**config.mk**
```make
export PLATFORM = asap7
export DESIGN_NAME = cache_refill_ctrl
export DESIGN_NICKNAME = d
export VERILOG_FILES = /design/src/rtl/cache_pkg.sv /design/src/rtl/refill_line_buf.sv /design/src/rtl/cache_refill_ctrl.sv
export SDC_FILE = /design/constraint.sdc
export NUM_CORES = 1
export LEC_CHECK = 0
export ABC_AREA = 1
export CAP_MARGIN = 40
export CORE_ASPECT_RATIO = 1.1
export CORE_MARGIN = 1
export CORE_UTILIZATION = 58
export CORNER = BC
export DETAILED_ROUTE_END_ITERATION = 8
export DONT_BUFFER_PORTS = 1
export GPL_TIMING_DRIVEN = 1
export PLACE_DENSITY = 0.79
export SETUP_SLACK_MARGIN = 50.0
export SYNTH_ARGS = -nofsm -noshare
export SYNTH_HDL_FRONTEND = slang
export SYNTH_SLANG_ARGS = --single-unit
export TNS_END_PERCENT = 30
```
**constraint.sdc**
```tcl
# times in ps, capacitances in fF
create_clock -name clk -period 400 [get_ports clk]
set_input_delay 80 -clock clk [delete_from_list [all_inputs] [get_ports clk]]
set_output_delay 80 -clock clk [all_outputs]
set_load 10 [all_outputs]
```
**src/rtl/cache_pkg.sv**
```systemverilog
`default_nettype none
// ============================================================================
// Module      : cache_pkg
// Description : Shared geometry constants and FSM state type for the refill
//               controller in front of the 1024 x 4-word direct-mapped cache.
// Revision    : 1.0 - initial release
// ============================================================================
package cache_pkg;
    localparam int ADDR_W     = 15;
    localparam int WORD_W     = 32;
    localparam int LINE_WORDS = 4;
    localparam int LINE_W     = WORD_W * LINE_WORDS;
    localparam int BEAT_W     = 2;

    // CPU word address = tag[14:12] | index[11:2] | word[1:0]
    localparam int TAG_MSB   = 14;
    localparam int TAG_LSB   = 12;
    localparam int INDEX_MSB = 11;
    localparam int INDEX_LSB = 2;
    localparam int WORD_MSB  = 1;
    localparam int WORD_LSB  = 0;

    typedef enum logic [2:0] {
        IDLE   = 3'd0,
        FETCH  = 3'd1,
        FILL   = 3'd2,
        RESP   = 3'd3,
        WR_MEM = 3'd4
    } state_t;
endpackage
`default_nettype wire

```
**src/rtl/refill_line_buf.sv**
```systemverilog
`default_nettype none
// ============================================================================
// Module      : refill_line_buf
// Description : Four-word line buffer filled one memory beat at a time, with
//               a wrapping beat counter and a last-beat flag.
// Revision    : 1.0 - initial release
// ============================================================================
module refill_line_buf
    import cache_pkg::*;
(
    input  logic              clk,
    input  logic              rst,
    input  logic              clr,
    input  logic              wr_en,
    input  logic [WORD_W-1:0] wdata,
    output logic [BEAT_W-1:0] beat,
    output logic              last_beat,
    output logic [LINE_W-1:0] line
);
    logic [WORD_W-1:0] word_q [LINE_WORDS];
    logic [WORD_W-1:0] word_d [LINE_WORDS];
    logic [BEAT_W-1:0] beat_q;
    logic [BEAT_W-1:0] beat_d;

    always_comb begin
        word_d = word_q;
        beat_d = beat_q;
        if (clr) begin
            beat_d = '0;
        end else if (wr_en) begin
            word_d[beat_q] = wdata;
            beat_d         = beat_q + 1'b1;
        end
    end

    always_ff @(posedge clk or posedge rst) begin
        if (rst) begin
            word_q <= '{default: '0};
            beat_q <= '0;
        end else begin
            word_q <= word_d;
            beat_q <= beat_d;
        end
    end

    assign beat      = beat_q;
    assign last_beat = (beat_q == BEAT_W'(LINE_WORDS - 1));

    for (genvar k = 0; k < LINE_WORDS; k++) begin : g_line
        assign line[k*WORD_W +: WORD_W] = word_q[k];
    end
endmodule
`default_nettype wire

```
**src/rtl/cache_refill_ctrl.sv**
```systemverilog
`default_nettype none
// ============================================================================
// Module      : cache_refill_ctrl
// Description : Load-miss refill and write-through store handler for the
//               direct-mapped data cache. Define CTRL_STATS_EN for counters.
// Revision    : 1.0 - initial release
// ============================================================================
module cache_refill_ctrl
    import cache_pkg::*;
(
    input  logic              clk,
    input  logic              rst,
    input  logic              cpu_rd,
    input  logic              cpu_wr,
    input  logic [ADDR_W-1:0] cpu_addr,
    input  logic [WORD_W-1:0] cpu_wdata,
    output logic [WORD_W-1:0] cpu_rdata,
    output logic              cpu_stall,
    output logic [ADDR_W-1:0] cache_addr,
    output logic              cache_rd_en,
    output logic              cache_wr_en,
    output logic [LINE_W-1:0] cache_line,
    input  logic              cache_hit,
    input  logic [WORD_W-1:0] cache_rdata,
    output logic              mem_req,
    output logic              mem_we,
    output logic [ADDR_W-1:0] mem_addr,
    output logic [WORD_W-1:0] mem_wdata,
    input  logic              mem_ack,
    input  logic [WORD_W-1:0] mem_rdata,
    output logic [15:0]       hit_cnt,
    output logic [15:0]       miss_cnt
);
    state_t            state_q, state_d;
    logic [ADDR_W-1:0] addr_q, addr_d;
    logic [WORD_W-1:0] wdata_q, wdata_d;
    logic              hit_q, hit_d;    // store hit its line when issued
    logic              load_q, load_d;  // current refill answers a load
    logic              buf_clr;
    logic              buf_wr;
    logic              last_beat;
    logic [BEAT_W-1:0] beat;
    logic [LINE_W-1:0] line;

    refill_line_buf u_line_buf (
        .clk       (clk),
        .rst       (rst),
        .clr       (buf_clr),
        .wr_en     (buf_wr),
        .wdata     (mem_rdata),
        .beat      (beat),
        .last_beat (last_beat),
        .line      (line)
    );

    assign cache_line = line;

    always_comb begin
        state_d     = state_q;
        addr_d      = addr_q;
        wdata_d     = wdata_q;
        hit_d       = hit_q;
        load_d      = load_q;
        buf_clr     = 1'b0;
        buf_wr      = 1'b0;
        cpu_rdata   = '0;
        cpu_stall   = 1'b0;
        cache_addr  = addr_q;
        cache_rd_en = 1'b0;
        cache_wr_en = 1'b0;
        mem_req     = 1'b0;
        mem_we      = 1'b0;
        mem_addr    = '0;
        mem_wdata   = '0;
        case (state_q)
            IDLE: begin
                cache_addr  = cpu_addr;
                cache_rd_en = cpu_rd | cpu_wr;
                if (cpu_wr) begin
                    cpu_stall = 1'b1;
                    addr_d    = cpu_addr;
                    wdata_d   = cpu_wdata;
                    hit_d     = cache_hit;
                    load_d    = 1'b0;
                    state_d   = WR_MEM;
                end else if (cpu_rd) begin
                    if (cache_hit) begin
                        cpu_rdata = cache_rdata;
                    end else begin
                        cpu_stall = 1'b1;
                        addr_d    = cpu_addr;
                        load_d    = 1'b1;
                        buf_clr   = 1'b1;
                        state_d   = FETCH;
                    end
                end
            end
            FETCH: begin
                cpu_stall = 1'b1;
                mem_req   = 1'b1;
                mem_addr  = {addr_q[ADDR_W-1:INDEX_LSB], beat};
                if (mem_ack) begin
                    buf_wr = 1'b1;
                    if (last_beat) begin
                        state_d = FILL;
                    end
                end
            end
            FILL: begin
                cpu_stall   = 1'b1;
                cache_wr_en = 1'b1;
                state_d     = load_q ? RESP : IDLE;
            end
            RESP: begin
                cpu_rdata = line[int'(addr_q[WORD_MSB:WORD_LSB])*WORD_W +: WORD_W];
                state_d   = IDLE;
            end
            WR_MEM: begin
                cpu_stall = 1'b1;
                mem_req   = 1'b1;
                mem_we    = 1'b1;
                mem_addr  = addr_q;
                mem_wdata = wdata_q;
                if (mem_ack) begin
                    // write-through keeps a resident line coherent by refetching it
                    if (hit_q) begin
                        buf_clr = 1'b1;
                        state_d = FETCH;
                    end else begin
                        state_d = IDLE;
                    end
                end
            end
            default: state_d = IDLE;
        endcase
    end

    always_ff @(posedge clk or posedge rst) begin
        if (rst) begin
            state_q <= IDLE;
            addr_q  <= '0;
            wdata_q <= '0;
            hit_q   <= 1'b0;
            load_q  <= 1'b0;
        end else begin
            state_q <= state_d;
            addr_q  <= addr_d;
            wdata_q <= wdata_d;
            hit_q   <= hit_d;
            load_q  <= load_d;
        end
    end

`ifdef CTRL_STATS_EN
    logic        ld_hit, ld_miss;
    logic [15:0] hit_cnt_q, hit_cnt_d;
    logic [15:0] miss_cnt_q, miss_cnt_d;

    assign ld_hit  = (state_q == IDLE) && !cpu_wr && cpu_rd && cache_hit;
    assign ld_miss = (state_q == IDLE) && !cpu_wr && cpu_rd && !cache_hit;

    always_comb begin
        hit_cnt_d  = hit_cnt_q;
        miss_cnt_d = miss_cnt_q;
        if (ld_hit && (hit_cnt_q != 16'hFFFF)) begin
            hit_cnt_d = hit_cnt_q + 16'd1;
        end
        if (ld_miss && (miss_cnt_q != 16'hFFFF)) begin
            miss_cnt_d = miss_cnt_q + 16'd1;
        end
    end

    always_ff @(posedge clk or posedge rst) begin
        if (rst) begin
            hit_cnt_q  <= '0;
            miss_cnt_q <= '0;
        end else begin
            hit_cnt_q  <= hit_cnt_d;
            miss_cnt_q <= miss_cnt_d;
        end
    end

    assign hit_cnt  = hit_cnt_q;
    assign miss_cnt = miss_cnt_q;
`else
    assign hit_cnt  = '0;
    assign miss_cnt = '0;
`endif
endmodule
`default_nettype wire
```
==> flow_summary.ini <==
[placed_design]
numPortBuffers = 0
placed_area_um2 = 164
hpwl_um = 2540
gp_congestion = 0.571

[yosys]
synth_area_um2 = 152
yosys_most_used_dff = DFFASRHQNx1
yosysWarnings = 1
synth_cells = 1203
yosysSeqAreaShare_pct = 45.4
yosysTopAreaCell = DFFASRHQNx1
ys_ff_latch = 182
postSynthAreaPerCell_um2 = 0.126
synthTopCellsByArea = DFFASRHQNx1 (45%), AO21x1 (15%), NOR2x1 (14%)
synth.distinct_cells = 25
ys_top_cells_by_count = AO21x1 (257), NOR2x1 (246), INVx1 (206)
synth_top_area_share_pct = 45.4
async_flop_share_pct = 100
synth_most_common_cell = AO21x1

[cts]
clk_pin_slew_worst_paths_ps = 16
clock_latency_ps = 65
clock-root-buffer = BUFx4
clockBufferDepth = 2
cts_tree = done
htree_levels = 4
cts-buffers-inserted = 17
cts.sinks = 182

[drt]
drtIter0Drc = 233
vias_per_cell = 6.93
drcViolationCount = 0
drtAntennaViolNets = 0
vias = 10700
firstDrtPassIters = 4
totalWireLength_um = 3370
routedWlPerCell_um = 2.18

[global_route]
grtUsagem2_pct = 24.7
grt_use_m3_pct = 24.5
grt_pass1_vias = 9910
grt_use_total_pct = 12.2
overflow = 0
grt.busiest_layer = M2
grtUsagem4_pct = 6.59
grt_max_degree = 99
grt_pass1_wl_um = 5160

[sta]
tns_ps = 0
hold_ws_ps = 5.78
period_needed_ps = 344
relSlewSlack_pct = 4.06
fmax_mhz = 2910
finClkSkew_ps = 6.52
post-route-period-util_pct = 86.0
worstMarginPinSlew_ps = 307
drv_slew = 0
finalSetupViolations = 0
hold_viol_final = 0
rsz0062_at_grt = yes

[final_layout]
area_delta_synth_final_pct = 11.4
drive_gt1_share_pct = 13.6
utilization_pct = 65.7
antenna_cells = 0
fin_area_um2 = 169
nFillCells = 1424
nets = 1525

[floorplan]
die_h_um = 19.0
start_util_pct = 59.0
core_um2 = 258
die-width_um = 17.4
io_pins = 376
rows = 62
die_area_um2 = 331

[power_and_ir_drop]
p_leak_nw = 74.7
comb_power_share_pct = 61.7
vdd_drop_max_mv = 11.1
switching_power_mw = 2.53
p_sw_share_pct = 53.7
p_seq_share_pct = 26.7
pwr-share-clk_pct = 11.6
p_per_area_nw_per_um2 = 27800
power.internal_mw = 2.18

[min_path]
min_path_type = input pin to asynchronous set/reset pin

[setup_path]
r2r-start = state_q[2]
worstSetupPathType = register to output pin
crit_required_ps = 320
crit_arrival_ps = 264
crit_start = addr_q[0]
end_kind = output pin
critPathLaunchType = register
cp_max_fo = 65

[job]
drv_cap = 0

[run_status]
status = complete, no violations
## metal layers
metal / wire length (um) / vias up
M1: - / 3904
M3: 1620 / 931
M4: 547 / 227
M6: 0 / 0
M7: 0 / -
M5: 205 / 0
M2: 1000 / 5645
## registers in the layout, indices dropped and copies added, names as in the netlist
name and count:
state_q 3, u_line_buf.line 128, wdata_q 32, addr_q 15
load_q 1, u_line_buf.beat 2, hit_q 1
## stage by stage
stage | worst slack [ps] | total power [mW] | std cells
floorplan | 77.1 | 3.90 | 1415
global placement | 81.6 | 4.13 | 1506
detailed placement | 77.5 | 4.16 | 1507
CTS | 50.4 | 4.72 | 1544
global route | 46.1 | 4.83 | 1544
finish | 55.9 | 4.71 | 1544
## area by class of cell
| cell class | count | area, um^2 | area share, % |
|---|---|---|---|
| Clock buffer | 21 | 3.92 | 2.32 |
| Clock inverter | 10 | 0.846 | 0.499 |
| Inverter | 210 | 9.33 | 5.51 |
| Multi-Input combinational cell | 704 | 64.8 | 38.3 |
| Sequential cell | 182 | 69.0 | 40.8 |
| Tap cell | 124 | 3.62 | 2.14 |
| Tie cell | 214 | 9.36 | 5.53 |
| Timing Repair Buffer | 79 | 8.46 | 4.99 |
## cells in the final DEF, fill, tap and decap left out, types with 4 or more instances in the layout
master	n
AO21x1	257
NOR2x2	4
BUFx6f	22
TIEHIx1	182
OAI21x1	35
AOI21x1	4
OA21x2	64
TIELOx1	32
NOR2x1	245
NAND2x2	6
NAND2x1	44
BUFx3	54
BUFx10	16
INVx3	7
INVx1	204
OR3x1	32
DFFASRHQNx1	182
## cells by family (layout without fill, tap and decap cells)
kind of cell | Yosys count | count (layout) | share of synthesized area, %
buffers and inverters | 315 | 320 | 11.9
AND/OR/NAND/NOR | 342 | 342 | 20.3
AO/OA/AOI/OAI | 362 | 362 | 22.3
flip-flops | 182 | 182 | 45.4
other | 2 | 214 | 0.0576
## path summary, 6_finish.rpt
| kind | end | slack (ps) | cells past startpoint |
|---|---|---|---|
| hold reg to reg | wdata_q[19] | 55 | 2 |
| min in group clk | wdata_q[19] | 13 | 1 |
| setup / recovery | cpu_rdata[11] | 56 | 4 |
| hold / removal | wdata_q[18] | 6 | 1 |
| max in group asynchronous | addr_q[9] | 217 | 2 |
| setup reg to reg | u_line_buf.line[93] | 117 | 7 |
## repair_timing
item / CTS / global route
setup endpoints to repair: 88 / 69
gates resized for setup: 4 / 6
pin swaps: 1 / 3
cloned: 0 / 0
hold buffers: 0 / 0
setup buffers: 6 / 0
## worst max-delay path, cell delays in order, from the launching register on
cell and delay, ps:
DFFASRHQNx1 45, BUFx4 47, OA21x2 35, OA21x2 14, OAI21x1 34
## power by group through the flow
stage	Combinational, mW	Clock (mW)	Sequential (mW)
detailed placement	2.88	0	1.28
CTS	2.91	0.551	1.26
floorplan	2.64	0	1.26
global route	2.99	0.571	1.27
global placement	2.85	0	1.28
finish	2.91	0.548	1.26
Note: power is estimated with default switching activity, not from simulation.
